The PDK used here is IHP SG13G2 with a modified .lib file: the timing, capacitance and power values were changed, while the .lef, .gds and wire RC files are unchanged. All results below are for the modified .lib, and differ from what the original PDK gives.

[src/rtl/registro_pipeline_pkg.sv]
// registro_pipeline_pkg
// Shared constants and helpers for the registro_pipeline slice.
//   DEFAULT_WIDTH / DEFAULT_DEPTH : default beat width and stage count
//   clog2_f                       : ceiling log2, minimum result 1
// Optional feature macro: REGISTRO_PIPELINE_BYPASS_EN (same-cycle din->dout
// path when the pipeline is empty). The guard itself lives in the top level
// so that the default build contains no combinational din->dout path.
package registro_pipeline_pkg;

  localparam int DEFAULT_WIDTH = 32'sd12;
  localparam int DEFAULT_DEPTH = 32'sd3;

  // Ceiling log2, clamped to 1 so that a counter is never zero bits wide.
  function automatic int clog2_f(input int n);
    int r;
    int v;
    r = 32'sd0;
    v = n - 32'sd1;
    while (v > 32'sd0) begin
      r = r + 32'sd1;
      v = v >>> 1;
    end
    if (r < 32'sd1) begin
      r = 32'sd1;
    end else begin
      r = r;
    end
    return r;
  endfunction

endpackage

[src/rtl/registro_pipeline_etapa.sv]
// etapa_pipeline
// One register stage of registro_pipeline: a data register and a valid flag.
// The valid flag and the data word have independent load strobes so the data
// register only toggles when a real beat arrives.
// Ports:
//   clk, reset      rising-edge clock, asynchronous active-low reset
//   load_vld, vld_d valid flag load strobe and next value
//   load_data, data_d data load strobe and next value
//   data_q, vld_q   registered stage contents
module etapa_pipeline
  import registro_pipeline_pkg::*;
#(
  parameter int WIDTH = DEFAULT_WIDTH
) (
  input  logic             clk,
  input  logic             reset,
  input  logic             load_vld,
  input  logic             vld_d,
  input  logic             load_data,
  input  logic [WIDTH-1:0] data_d,
  output logic [WIDTH-1:0] data_q,
  output logic             vld_q
);

  // Stage storage: valid flag and data word, each with its own load strobe.
  always_ff @(posedge clk or negedge reset) begin
    if (!reset) begin
      vld_q  <= 1'b0;
      data_q <= {WIDTH{1'b0}};
    end else begin
      if (load_vld) begin
        vld_q <= vld_d;
      end
      if (load_data) begin
        data_q <= data_d;
      end
    end
  end

endmodule

[src/rtl/registro_pipeline.sv]
// registro_pipeline
// Fixed-latency register pipeline with valid/ready flow control, bubble
// collapsing and a synchronous flush. DEPTH etapa_pipeline stages are chained;
// stage 0 takes the input beat, stage DEPTH-1 drives the output.
// Ports:
//   clk, reset            rising-edge clock, asynchronous active-low reset
//   clr                   synchronous flush (drops every stored beat)
//   din, valid_in         input beat / offered
//   ready_out             input beat accepted this cycle
//   dout, valid_out       output beat / offered (dout holds when not valid)
//   ready_in              consumer accepts output beat
//   occupancy             number of valid stages (registered)
// Optional feature: define REGISTRO_PIPELINE_BYPASS_EN to let a beat pass
// straight from din to dout in the same cycle when the pipeline is empty and
// the consumer is ready; such a beat is never stored.
// Note: ready_out depends combinationally on ready_in through the advance
// chain, so ready_in must not be derived from ready_out.
module registro_pipeline
  import registro_pipeline_pkg::*;
#(
  parameter  int WIDTH = DEFAULT_WIDTH,
  parameter  int DEPTH = DEFAULT_DEPTH,
  localparam int OCC_W = clog2_f(DEPTH + 32'sd1)
) (
  input  logic             clk,
  input  logic             reset,
  input  logic             clr,
  input  logic [WIDTH-1:0] din,
  input  logic             valid_in,
  output logic             ready_out,
  output logic [WIDTH-1:0] dout,
  output logic             valid_out,
  input  logic             ready_in,
  output logic [OCC_W-1:0] occupancy
);

  logic [DEPTH:0]   adv_s;
  logic [DEPTH-1:0] vld_s;
  logic [DEPTH-1:0] vld_next_s;
  logic [DEPTH-1:0] load_vld_s;
  logic [DEPTH-1:0] vld_d_s;
  logic [WIDTH-1:0] data_s [DEPTH];
  logic             bypass_s;
  logic [OCC_W-1:0] occ_next_s;
  logic [OCC_W-1:0] occ_r;

  // Advance chain: a stage may load when it is empty or its content moves on.
  // An empty stage therefore always accepts, which is what closes bubbles.
  always_comb begin
    adv_s        = {(DEPTH + 1){1'b0}};
    adv_s[DEPTH] = ready_in;
    for (int i = DEPTH - 1; i >= 0; i--) begin
      adv_s[i] = ~vld_s[i] | adv_s[i + 1];
    end
  end

  assign ready_out = adv_s[0] & ~clr & reset;

`ifdef REGISTRO_PIPELINE_BYPASS_EN
  // Empty pipeline and a ready consumer: the beat goes straight through.
  assign bypass_s = reset & ~clr & valid_in & ready_in & ~(|vld_s);
  assign dout     = bypass_s ? din : data_s[DEPTH-1];
`else
  assign bypass_s = 1'b0;
  assign dout     = data_s[DEPTH-1];
`endif

  assign valid_out = vld_s[DEPTH-1] | bypass_s;

  for (genvar i = 0; i < DEPTH; i++) begin : g_stage
    logic [WIDTH-1:0] src_data_s;
    logic             src_vld_s;
    logic             tail_byp_s;
    logic             load_data_s;
    logic [WIDTH-1:0] data_d_s;

    if (i == 0) begin : g_head
      // A bypassed beat is consumed directly and must not also be stored.
      assign src_data_s = din;
      assign src_vld_s  = valid_in & ~bypass_s;
    end else begin : g_body
      assign src_data_s = data_s[i-1];
      assign src_vld_s  = vld_s[i-1];
    end

    if (i == DEPTH - 1) begin : g_tail
      // The tail data register captures a bypassed beat so dout keeps
      // showing it once valid_out drops.
      assign tail_byp_s = bypass_s;
    end else begin : g_mid
      assign tail_byp_s = 1'b0;
    end

    // Flush forces every valid flag low but leaves the data words alone.
    assign load_vld_s[i] = clr | adv_s[i];
    assign vld_d_s[i]    = ~clr & src_vld_s;
    assign load_data_s   = (~clr & adv_s[i] & src_vld_s) | tail_byp_s;
    assign data_d_s      = tail_byp_s ? din : src_data_s;

    etapa_pipeline #(
      .WIDTH (WIDTH)
    ) u_etapa (
      .clk       (clk),
      .reset     (reset),
      .load_vld  (load_vld_s[i]),
      .vld_d     (vld_d_s[i]),
      .load_data (load_data_s),
      .data_d    (data_d_s),
      .data_q    (data_s[i]),
      .vld_q     (vld_s[i])
    );
  end

  // Next-state valid vector, used only to keep occupancy aligned with vld_q.
  always_comb begin
    vld_next_s = {DEPTH{1'b0}};
    for (int i = 0; i < DEPTH; i++) begin
      if (load_vld_s[i]) begin
        vld_next_s[i] = vld_d_s[i];
      end else begin
        vld_next_s[i] = vld_s[i];
      end
    end
  end

  // Popcount of the next valid vector.
  always_comb begin
    occ_next_s = {OCC_W{1'b0}};
    for (int i = 0; i < DEPTH; i++) begin
      occ_next_s = occ_next_s + OCC_W'(vld_next_s[i]);
    end
  end

  // Occupancy register, updated on the same edge as the stage valid flags.
  always_ff @(posedge clk or negedge reset) begin
    if (!reset) begin
      occ_r <= {OCC_W{1'b0}};
    end else begin
      occ_r <= occ_next_s;
    end
  end

  assign occupancy = occ_r;

endmodule
[config.mk]
export PLATFORM = ihp-sg13g2
export DESIGN_NAME = registro_pipeline
export DESIGN_NICKNAME = d
export VERILOG_FILES = /design/src/rtl/registro_pipeline_pkg.sv /design/src/rtl/registro_pipeline_etapa.sv /design/src/rtl/registro_pipeline.sv
export SDC_FILE = /design/constraint.sdc
export NUM_CORES = 1
export LEC_CHECK = 0
export BUFFER_PORTS_ARGS = -buffer_cell sg13g2_buf_2
export CAP_MARGIN = 25
export CELL_PAD_IN_SITES_DETAIL_PLACEMENT = 0
export CELL_PAD_IN_SITES_GLOBAL_PLACEMENT = 2
export CORE_MARGIN = 30
export CORE_UTILIZATION = 30
export CTS_BUF_LIST = sg13g2_buf_16
export DETAILED_ROUTE_END_ITERATION = 7
export GPL_ROUTABILITY_DRIVEN = 0
export LIB_FILES = /design/modified/sg13g2_stdcell_typ_1p20V_25C.lib
export PLACE_DENSITY = 0.72
export SYNTH_ARGS = -nofsm -noshare
export SYNTH_HDL_FRONTEND = slang
export SYNTH_HIERARCHICAL = 1
export SYNTH_SLANG_ARGS = --single-unit
[constraint.sdc]
create_clock -name clk -period 0.8 [get_ports clk]
set_input_delay 0.16 -clock clk [delete_from_list [all_inputs] [get_ports clk]]
set_output_delay 0.16 -clock clk [all_outputs]
set_load 0.005 [all_outputs]
[ihp-sg13g2_excerpts/config.mk]
# Excerpt of ihp-sg13g2/config.mk
# The design's config.mk overrides what is set with ?=.
export DONT_USE_CELLS += \
sg13g2_lgcp_1 \
sg13g2_sighold \
sg13g2_slgcp_1 \
sg13g2_dfrbp_2
export MIN_ROUTING_LAYER    ?= Metal2
export MAX_ROUTING_LAYER    ?= Metal5
[ihp-sg13g2_excerpts/tech.lef]
# Excerpt of ihp-sg13g2/lef/sg13g2_tech.lef
LAYER Metal1
  TYPE ROUTING ;
  DIRECTION HORIZONTAL ;
  PITCH 0.42 ;
  WIDTH 0.16 ;
END Metal1
LAYER Metal2
  TYPE ROUTING ;
  DIRECTION VERTICAL ;
  PITCH 0.48 ;
  WIDTH 0.20 ;
END Metal2
LAYER Metal3
  TYPE ROUTING ;
  DIRECTION HORIZONTAL ;
  PITCH 0.42 ;
  WIDTH 0.20 ;
END Metal3
LAYER Metal4
  TYPE ROUTING ;
  DIRECTION VERTICAL ;
  PITCH 0.48 ;
  WIDTH 0.20 ;
END Metal4
LAYER Metal5
  TYPE ROUTING ;
  DIRECTION HORIZONTAL ;
  PITCH 0.42 ;
  WIDTH 0.20 ;
END Metal5
# Excerpt of ihp-sg13g2/lef/sg13g2_stdcell.lef
SITE CoreSite
  CLASS CORE ;
  SIZE 0.48 BY 3.78 ;
END CoreSite
[ihp-sg13g2_excerpts/setRC.tcl]
# Excerpt of ihp-sg13g2/setRC.tcl
# kohm/um and pF/um, for estimates until the routed wires are extracted.
set_layer_rc -layer Metal2 -resistance 2.53519E-03 -capacitance 1.69121E-04
set_layer_rc -layer Metal3 -resistance 1.54329E-03 -capacitance 1.82832E-04
set_layer_rc -layer Metal4 -resistance 6.31424E-04 -capacitance 1.66454E-04
set_layer_rc -layer Metal5 -resistance 6.84051E-04 -capacitance 8.57431E-05
set_wire_rc -signal -resistance 2.07259E-03 -capacitance 1.73072E-04
set_wire_rc -clock -resistance 2.48603E-03 -capacitance 1.44812E-04
[ihp-sg13g2_excerpts/modified/cells.lib]
/* Modified .lib (not the original IHP SG13G2 values) */
/* An excerpt, not the whole library; the values are the modified ones that the flow read. It holds,
   for a selection of cell families, the type with the most total area after synthesis. Some cells
   of the worst setup path after layout are included. Some of that path's arcs have their delay
   table, with only the index points near the path's slews and loads. The other tables are samples,
   cut to their first index points. Other cells, attributes and tables are omitted. */
/* /design/modified/sg13g2_stdcell_typ_1p20V_25C.lib (modified) */
library (sg13g2_stdcell_typ_1p20V_25C) {
  delay_model : table_lookup;
  capacitive_load_unit (1,pf);
  leakage_power_unit : "1pW";
  time_unit : "1ns";
  voltage_unit : "1V";
  input_threshold_pct_fall : 50;
  input_threshold_pct_rise : 50;
  nom_voltage : 1.2;
  output_threshold_pct_fall : 50;
  output_threshold_pct_rise : 50;
  slew_lower_threshold_pct_fall : 20;
  slew_lower_threshold_pct_rise : 20;
  slew_upper_threshold_pct_fall : 80;
  slew_upper_threshold_pct_rise : 80;
  power_lut_template (POWER_7x7ds1) {
    variable_1 : input_transition_time;
    variable_2 : total_output_net_capacitance;
  }
  lu_table_template (TIMING_DELAY_7x7ds1) {
    variable_1 : input_net_transition;
    variable_2 : total_output_net_capacitance;
  }
  power_lut_template (passive_POWER_7x1ds1) {
    variable_1 : input_transition_time;
  }
  cell (sg13g2_a221oi_1) {
    area : 14.5152;
    cell_leakage_power : 241.52;
    pin (Y) {
      direction : "output";
      function : "!((A1*A2)+(B1*B2)+C1)";
      max_capacitance : 0.3;
      timing () {
        related_pin : "A1";
        timing_sense : negative_unate;
        timing_type : combinational;
        cell_rise (TIMING_DELAY_7x7ds1) {
          index_1 ("0.0186, 0.0966");
          index_2 ("0.001, 0.0234");
          values ( \
            "0.0843641, 0.242807", \
            "0.106758, 0.266862" \
          );
        }
      }
    }
    pin (A1) {
      direction : "input";
      capacitance : 0.00243257;
    }
    pin (A2) {
      direction : "input";
      capacitance : 0.00246203;
    }
    pin (B1) {
      direction : "input";
      capacitance : 0.00239811;
    }
    pin (B2) {
      direction : "input";
      capacitance : 0.00247688;
    }
    pin (C1) {
      direction : "input";
      capacitance : 0.00234184;
    }
  }
  cell (sg13g2_and2_1) {
    area : 9.072;
    cell_leakage_power : 200.911;
    pin (X) {
      direction : "output";
      function : "(A*B)";
      max_capacitance : 0.3;
    }
    pin (A) {
      direction : "input";
      capacitance : 0.0022883;
    }
    pin (B) {
      direction : "input";
      capacitance : 0.00228251;
    }
  }
  cell (sg13g2_and3_1) {
    area : 12.7008;
    pin (X) {
      direction : "output";
      function : "(A*B*C)";
      max_capacitance : 0.3;
      timing () {
        related_pin : "C";
        timing_sense : positive_unate;
        timing_type : combinational;
        cell_fall (TIMING_DELAY_7x7ds1) {
          index_1 ("0.0186, 0.0966");
          index_2 ("0.001, 0.0234");
          values ( \
            "0.0400924, 0.0741286", \
            "0.0624068, 0.09686" \
          );
        }
      }
    }
    pin (A) {
      direction : "input";
      capacitance : 0.00228215;
    }
    pin (B) {
      direction : "input";
      capacitance : 0.00226297;
    }
    pin (C) {
      direction : "input";
      capacitance : 0.00227023;
    }
  }
  cell (sg13g2_buf_16) {
    area : 45.36;
    cell_leakage_power : 1773.3;
    pin (X) {
      direction : "output";
      function : "A";
      max_capacitance : 4.8;
      internal_power () {
        related_pin : "A";
        rise_power (POWER_7x7ds1) {
          index_1 ("0.0186, 0.0966");
          index_2 ("0.001, 0.3744, 0.624");
          values ( \
            "0.111336, 0.123899, 0.124736", \
            "0.109585, 0.118305, 0.121199" \
          );
        }
      }
    }
    pin (A) {
      direction : "input";
      capacitance : 0.0201189;
    }
  }
  cell (sg13g2_buf_2) {
    area : 9.072;
    pin (X) {
      direction : "output";
      function : "A";
      max_capacitance : 0.6;
      timing () {
        related_pin : "A";
        timing_sense : positive_unate;
        timing_type : combinational;
        cell_rise (TIMING_DELAY_7x7ds1) {
          index_1 ("0.0186, 0.0966, 0.174, 0.3294");
          index_2 ("0.001, 0.0468");
          values ( \
            "0.033641, 0.0757212", \
            "0.056105, 0.0988338", \
            "0.0706398, 0.114257", \
            "0.0916752, 0.13783" \
          );
        }
      }
    }
    pin (A) {
      direction : "input";
      capacitance : 0.00309073;
    }
  }
  cell (sg13g2_dfrbpq_1) {
    area : 48.9888;
    cell_leakage_power : 735.143;
    pin (Q) {
      direction : "output";
      function : "IQ";
      max_capacitance : 0.3;
      timing () {
        related_pin : "CLK";
        timing_sense : non_unate;
        timing_type : rising_edge;
        cell_fall (TIMING_DELAY_7x7ds1) {
          index_1 ("0.0186, 0.0966");
          index_2 ("0.001, 0.0234");
          values ( \
            "0.106457, 0.144291", \
            "0.132407, 0.170329" \
          );
        }
      }
    }
    pin (CLK) {
      direction : "input";
      capacitance : 0.00276968;
      internal_power () {
        rise_power (passive_POWER_7x1ds1) {
          index_1 ("0.0186, 0.0966");
          values ( \
            "0.00983165, 0.00948784" \
          );
        }
      }
    }
    pin (D) {
      direction : "input";
      capacitance : 0.00141962;
    }
    pin (RESET_B) {
      direction : "input";
      capacitance : 0.00508666;
    }
    ff (IQ,IQN) {
      clear : "RESET_B'";
      clocked_on : "CLK";
      next_state : "D";
    }
  }
  cell (sg13g2_inv_1) {
    area : 5.4432;
    cell_leakage_power : 100.175;
    pin (Y) {
      direction : "output";
      function : "!(A)";
      max_capacitance : 0.3;
      timing () {
        related_pin : "A";
        timing_sense : negative_unate;
        timing_type : combinational;
        cell_rise (TIMING_DELAY_7x7ds1) {
          index_1 ("0.0186, 0.0966, 0.174");
          index_2 ("0.001, 0.0234");
          values ( \
            "0.0158348, 0.0653706", \
            "0.0306717, 0.0980818", \
            "0.0380837, 0.123993" \
          );
        }
      }
    }
    pin (A) {
      direction : "input";
      capacitance : 0.00298215;
    }
  }
  cell (sg13g2_mux2_1) {
    area : 18.144;
    cell_leakage_power : 371.972;
    pin (X) {
      direction : "output";
      function : "(!S*A0)+(S*A1)";
      max_capacitance : 0.3;
      timing () {
        related_pin : "A0";
        timing_sense : positive_unate;
        timing_type : combinational;
        cell_rise (TIMING_DELAY_7x7ds1) {
          index_1 ("0.0186, 0.0966, 0.174");
          index_2 ("0.001, 0.0234");
          values ( \
            "0.0482127, 0.0913093", \
            "0.0698852, 0.113185", \
            "0.0846331, 0.128478" \
          );
        }
      }
      internal_power () {
        related_pin : "S";
        rise_power (POWER_7x7ds1) {
          index_1 ("0.0186, 0.0966, 0.174");
          index_2 ("0.001, 0.0234");
          values ( \
            "0.0137967, 0.0143752", \
            "0.0136579, 0.014207", \
            "0.0136104, 0.014052" \
          );
        }
      }
    }
    pin (A0) {
      direction : "input";
      capacitance : 0.00261372;
    }
    pin (A1) {
      direction : "input";
      capacitance : 0.00271153;
    }
    pin (S) {
      direction : "input";
      capacitance : 0.00474729;
    }
  }
  cell (sg13g2_nand3_1) {
    area : 9.072;
    cell_leakage_power : 135.136;
    pin (Y) {
      direction : "output";
      function : "!(A*B*C)";
      max_capacitance : 0.3;
      timing () {
        related_pin : "A";
        timing_sense : negative_unate;
        timing_type : combinational;
        cell_rise (TIMING_DELAY_7x7ds1) {
          index_1 ("0.0186, 0.0966, 0.174");
          index_2 ("0.001, 0.0234, 0.039");
          values ( \
            "0.0174206, 0.0607833, 0.0901857", \
            "0.0335201, 0.0900102, 0.120358", \
            "0.0415089, 0.113236, 0.147081" \
          );
        }
      }
    }
    pin (A) {
      direction : "input";
      capacitance : 0.00239021;
    }
    pin (B) {
      direction : "input";
      capacitance : 0.00249788;
    }
    pin (C) {
      direction : "input";
      capacitance : 0.00247271;
    }
  }
  cell (sg13g2_nor2b_1) {
    area : 9.072;
    cell_leakage_power : 138.073;
    pin (Y) {
      direction : "output";
      function : "!(A+!B_N)";
      max_capacitance : 0.3;
    }
    pin (A) {
      direction : "input";
      capacitance : 0.00266037;
    }
    pin (B_N) {
      direction : "input";
      capacitance : 0.002062;
    }
  }
  cell (sg13g2_nor2b_2) {
    area : 12.7008;
    pin (Y) {
      direction : "output";
      function : "!(A+!B_N)";
      max_capacitance : 0.6;
      timing () {
        related_pin : "B_N";
        timing_sense : positive_unate;
        timing_type : combinational;
        cell_fall (TIMING_DELAY_7x7ds1) {
          index_1 ("0.0186, 0.0966");
          index_2 ("0.001, 0.0468, 0.078");
          values ( \
            "0.0637451, 0.118097, 0.150974", \
            "0.0972244, 0.152531, 0.185471" \
          );
        }
      }
    }
    pin (A) {
      direction : "input";
      capacitance : 0.0051612;
    }
    pin (B_N) {
      direction : "input";
      capacitance : 0.00243923;
    }
  }
  cell (sg13g2_nor3_1) {
    area : 9.072;
    pin (Y) {
      direction : "output";
      function : "!(A+B+C)";
      max_capacitance : 0.3;
      timing () {
        related_pin : "C";
        timing_sense : negative_unate;
        timing_type : combinational;
        cell_rise (TIMING_DELAY_7x7ds1) {
          index_1 ("0.0186, 0.0966");
          index_2 ("0.001, 0.0234, 0.039");
          values ( \
            "0.0500227, 0.232872, 0.35719", \
            "0.0727345, 0.259641, 0.384448" \
          );
        }
      }
    }
    pin (A) {
      direction : "input";
      capacitance : 0.00273999;
    }
    pin (B) {
      direction : "input";
      capacitance : 0.00275026;
    }
    pin (C) {
      direction : "input";
      capacitance : 0.00263787;
    }
  }
  cell (sg13g2_o21ai_1) {
    area : 9.072;
    cell_leakage_power : 151.968;
    pin (Y) {
      direction : "output";
      function : "!((A1+A2)*B1)";
      max_capacitance : 0.3;
      timing () {
        related_pin : "A1";
        timing_sense : negative_unate;
        timing_type : combinational;
        cell_rise (TIMING_DELAY_7x7ds1) {
          index_1 ("0.0186, 0.0966");
          index_2 ("0.001, 0.0234");
          values ( \
            "0.0494627, 0.165484", \
            "0.0705577, 0.189464" \
          );
        }
      }
    }
    pin (A1) {
      direction : "input";
      capacitance : 0.00401214;
    }
    pin (A2) {
      direction : "input";
      capacitance : 0.00397531;
    }
    pin (B1) {
      direction : "input";
      capacitance : 0.00381946;
    }
  }
  cell (sg13g2_or2_1) {
    area : 9.072;
    cell_leakage_power : 126.385;
    pin (X) {
      direction : "output";
      function : "(A+B)";
      max_capacitance : 0.3;
      timing () {
        related_pin : "A";
        timing_sense : positive_unate;
        timing_type : combinational;
        cell_rise (TIMING_DELAY_7x7ds1) {
          index_1 ("0.0186, 0.0966, 0.174");
          index_2 ("0.001, 0.0234, 0.039");
          values ( \
            "0.0518574, 0.112554, 0.152512", \
            "0.086048, 0.147226, 0.187233", \
            "0.108097, 0.170075, 0.210044" \
          );
        }
      }
    }
    pin (A) {
      direction : "input";
      capacitance : 0.00227125;
    }
    pin (B) {
      direction : "input";
      capacitance : 0.00211335;
    }
  }
  cell (sg13g2_xnor2_1) {
    area : 14.5152;
    cell_leakage_power : 333.052;
    pin (Y) {
      direction : "output";
      function : "!(A^B)";
      max_capacitance : 0.3;
      timing () {
        related_pin : "A";
        timing_sense : non_unate;
        timing_type : combinational;
        cell_rise (TIMING_DELAY_7x7ds1) {
          index_1 ("0.0186, 0.0966, 0.174");
          index_2 ("0.001, 0.0234");
          values ( \
            "0.0473246, 0.162181", \
            "0.0712859, 0.190167", \
            "0.0861711, 0.214339" \
          );
        }
      }
    }
    pin (A) {
      direction : "input";
      capacitance : 0.00545314;
    }
    pin (B) {
      direction : "input";
      capacitance : 0.00493566;
    }
  }
}
# results with the modified .lib
; ---- Use of the excerpt's cells after synthesis
[synth_cells_by_type]
columns = cell_type, n, total_area_um2
row1 = dfrbpq_1, 41, 2008.5
row2 = mux2_1, 33, 598.8
row3 = buf_16, 3, 136.1
row4 = nand3_1, 4, 36.3
row5 = and2_1, 3, 27.2
row6 = nor2b_1, 3, 27.2
row7 = nor2b_2, 2, 25.4
row8 = a221oi_1, 1, 14.5
row9 = xnor2_1, 1, 14.5
row10 = and3_1, 1, 12.7
row11 = inv_1, 2, 10.9
row12 = nor3_1, 1, 9.1
row13 = o21ai_1, 1, 9.1
row14 = or2_1, 1, 9.1
row15 = other types (6), 14, 190.5
row16 = total, 111, 3129.8

; ---- Slew, load and delay along the final worst setup path
; Extracted parasitics: loads include the wires, and delays are computed at the effective capacitance, not at the whole load.
[layout_path_start]
path_kind = register to output
launch_clk_at_ns = 0.0937
[layout_arcs]
columns = cell_type, pins, edges, wire_delay_in_ns, input_slew_ns, fanout, output_load_pF, arc_delay_ns
row1 = dfrbpq_1, CLK -> Q, rise -> fall, 0.0000, 0.0124, 4, 0.0141, 0.1264
row2 = nor2b_2, B_N -> Y, fall -> fall, 0.0002, 0.0355, 3, 0.0134, 0.0858
row3 = and3_1, C -> X, fall -> fall, 0.0002, 0.0341, 2, 0.0068, 0.0534
row4 = nor3_1, C -> Y, fall -> rise, 0.0000, 0.0189, 1, 0.0066, 0.0961
row5 = buf_2, A -> X, rise -> rise, 0.0001, 0.1071, 1, 0.0107, 0.0671
[layout_capture]
arrival_ns = 0.5232
required_time_ns = 0.6400
slack_ns = 0.1168

# results with the modified .lib
==> impl_metrics.tcl <==
set metrics [dict create \
    clkSinkCount 41 \
    dr_wl_metal3_um 2040 \
    area_growth_syn_to_layout_pct 22.7 \
    leakage_nw 561 \
    final.setup_skew_ns 0.00173 \
    fmax_mhz 1460 \
    drv_fanout 0 \
    layout-drive-gt1-share 0.304 \
    period_needed_ns 0.683 \
    hold_class "in -> reg" \
    worstSetupEndpointType "primary output" \
    status "completed" \
    utilization 0.384 \
    vdd_drop_max_mv 12.9 \
    synth_largest_area_cell "dfrbpq_1" \
    drcViolationCount 0 \
    cts_resized 0 \
    dr_wl_metal4_um 60 \
    synth-main-ff-cell "dfrbpq_1" \
    avgSynthCellArea_um2 28.2 \
    startpoint "g_stage[2].u_etapa/vld_q" \
    cts-htree-levels 3 \
    routed_via_density 5.86 \
    synthTopCellsByCount "41 x dfrbpq_1, 33 x mux2_1, 6 x mux2_2" \
    row_count 26 \
    hpwl_um 4180 \
    start_kind "register" \
    clock_latency_ns 0.09 \
    ios 33 \
    avgRoutedWirePerCell_um 31.4 \
    synthDominantCellAreaShare 0.642 \
    coreArea_um2 10000 \
    rsz0062_at_grt "no" \
    arrival_ns 0.52 \
    crit_fanout 4 \
    min-delay-start "clr" \
    cts_hold_repair.buffers 0 \
    grt_use_total 0.0286 \
    critPathRequiredTime_ns 0.64 \
    synth_cells 111 \
    path_class "reg -> out" \
    drtAntennaViolNets 0 \
    clock_path_buffers 2 \
    clkTransAtPathRegs_ns 0.01 \
    grt_max_degree 9 \
    grt_overflow 0 \
    yosys.cell_count.top_type "dfrbpq_1" \
    start_util 0.313 \
    p_per_area_nw_per_um2 1900 \
    nets 180 \
    taps 0 \
    fp.dieH_um 162 \
    synth-seq-area-share 0.642 \
    antenna_cells 0 \
    finalHoldViolations 0 \
    grt_pass1_wl_um 7920 \
    drv_cap 0 \
    syn_area_um2 3130 \
    cts_tree "done" \
    grt_antenna_before_repair 0 \
    finalSetupViolCount 0 \
    portBuffers 32 \
    die_x_um 162 \
    setup_tns_ns 0 \
    die_area_um2 26300 \
    ys_types 20 \
    worst_slew_pin_slew_ns 0.135 \
    wl_metal2_um 3170 \
    drt-total-wl_um 5270 \
    grt_pass1_vias 1080 \
    relSlewSlack 0.946 \
    finalMaxSlewViolations 0 \
    yosysWarnings 6 \
    dr.first_iter.drc_count 54 \
    ys_ff_latch 41 \
    vias 985 \
    dr.pass1.iters 4 \
    cts_root_buf "buf_16" \
    syn_nets 128 \
    synthTopCellsByArea "dfrbpq_1 64%, mux2_1 19%, buf_16 4.3%" \
    cts_setup_buffers 0 \
    finalCritPeriodShare 0.854 \
    cts_buffers 9 \
    rr_startpoint "g_stage[2].u_etapa/vld_q" \
]
## per-stage QoR
stage	std cells	area, um2	setup slack, ns	hold WS [ns]	total power, mW
floorplan	111	3130	0.0741	0.194	3.69
global placement	152	3390	0.0467	0.199	4.12
detailed placement	152	3390	0.0448	0.199	4.14
CTS	168	3840	0.106	0.176	7.39
global route	168	3840	0.0824	0.176	7.53
finish	168	3840	0.117	0.183	7.31
## worst max-delay path, cell delays in order, from the launching register on
cell and delay (ns):
dfrbpq_1 0.13, nor2b_2 0.09, and3_1 0.05, nor3_1 0.10
buf_2 0.07
## cell families after synthesis
kind of cell | synth area share
buf+inv | 0.0470
xor+xnor | 0.00464
flops | 0.642
simple gates | 0.0696
mux | 0.230
compound gates | 0.00754
## where the power goes
group / internal (mW) / switching [mW] / total, mW
combinational: 0.654 / 0.214 / 0.868
sequential: 3.06 / 0.162 / 3.22
clock: 2.52 / 0.697 / 3.21
total: 6.23 / 1.07 / 7.31
## flip-flops by register name, summed over array words and instances, names as in the netlist
name / cells
occupancy: 2
g_stage.u_etapa/vld_q: 3
g_stage.u_etapa/data_q: 36
## layout make-up
cell class              instances  area, um2
clock buffers                   9        408
inverters                       2       10.9
clock inverters                 7       38.1
fillers                       613       6160
multi-input cells              65        974
flip-flops and latches         41       2010
repair buffers                 44        401
## cells in the final DEF (no fill, tap or decap)
master    count
dfrbpq_1     41
mux2_1       33
buf_2        32
buf_1        10
inv_1         9
buf_16        9
mux2_2        6
nand3_1       4
nor2b_1       3
and2_1        3
nor2b_2       2
nand2_1       2
nand2b_1      2
nor2_1        2
or2_1         1
o21ai_1       1
a221oi_1      1
xnor2_1       1
nand3b_1      1
nand4_1       1
and3_1        1
nor3_1        1
buf_8         1
buf_4         1
## final timing paths
kind	to	slack (ns)	depth (start not counted)
hold / removal	occupancy[1]	0.18	2
max in group asynchronous	g_stage[1].u_etapa/data_q[6]	0.31	3
hold reg to reg	g_stage[2].u_etapa/data_q[10]	0.20	1
min in group asynchronous	g_stage[2].u_etapa/data_q[4]	0.22	1
setup reg to reg	g_stage[0].u_etapa/data_q[4]	0.15	5
setup / recovery	ready_out	0.12	4
## layer usage
layer / global-route usage / vias to the layer above / share of wire
Metal4: 0 / 0 / 0.011
Metal3: 0.0388 / 2 / 0.39
Metal1: - / 539 / -
Metal2: 0.0802 / 444 / 0.60
Metal5: 0 / - / 0
Note: power is estimated with default switching activity, not from simulation.
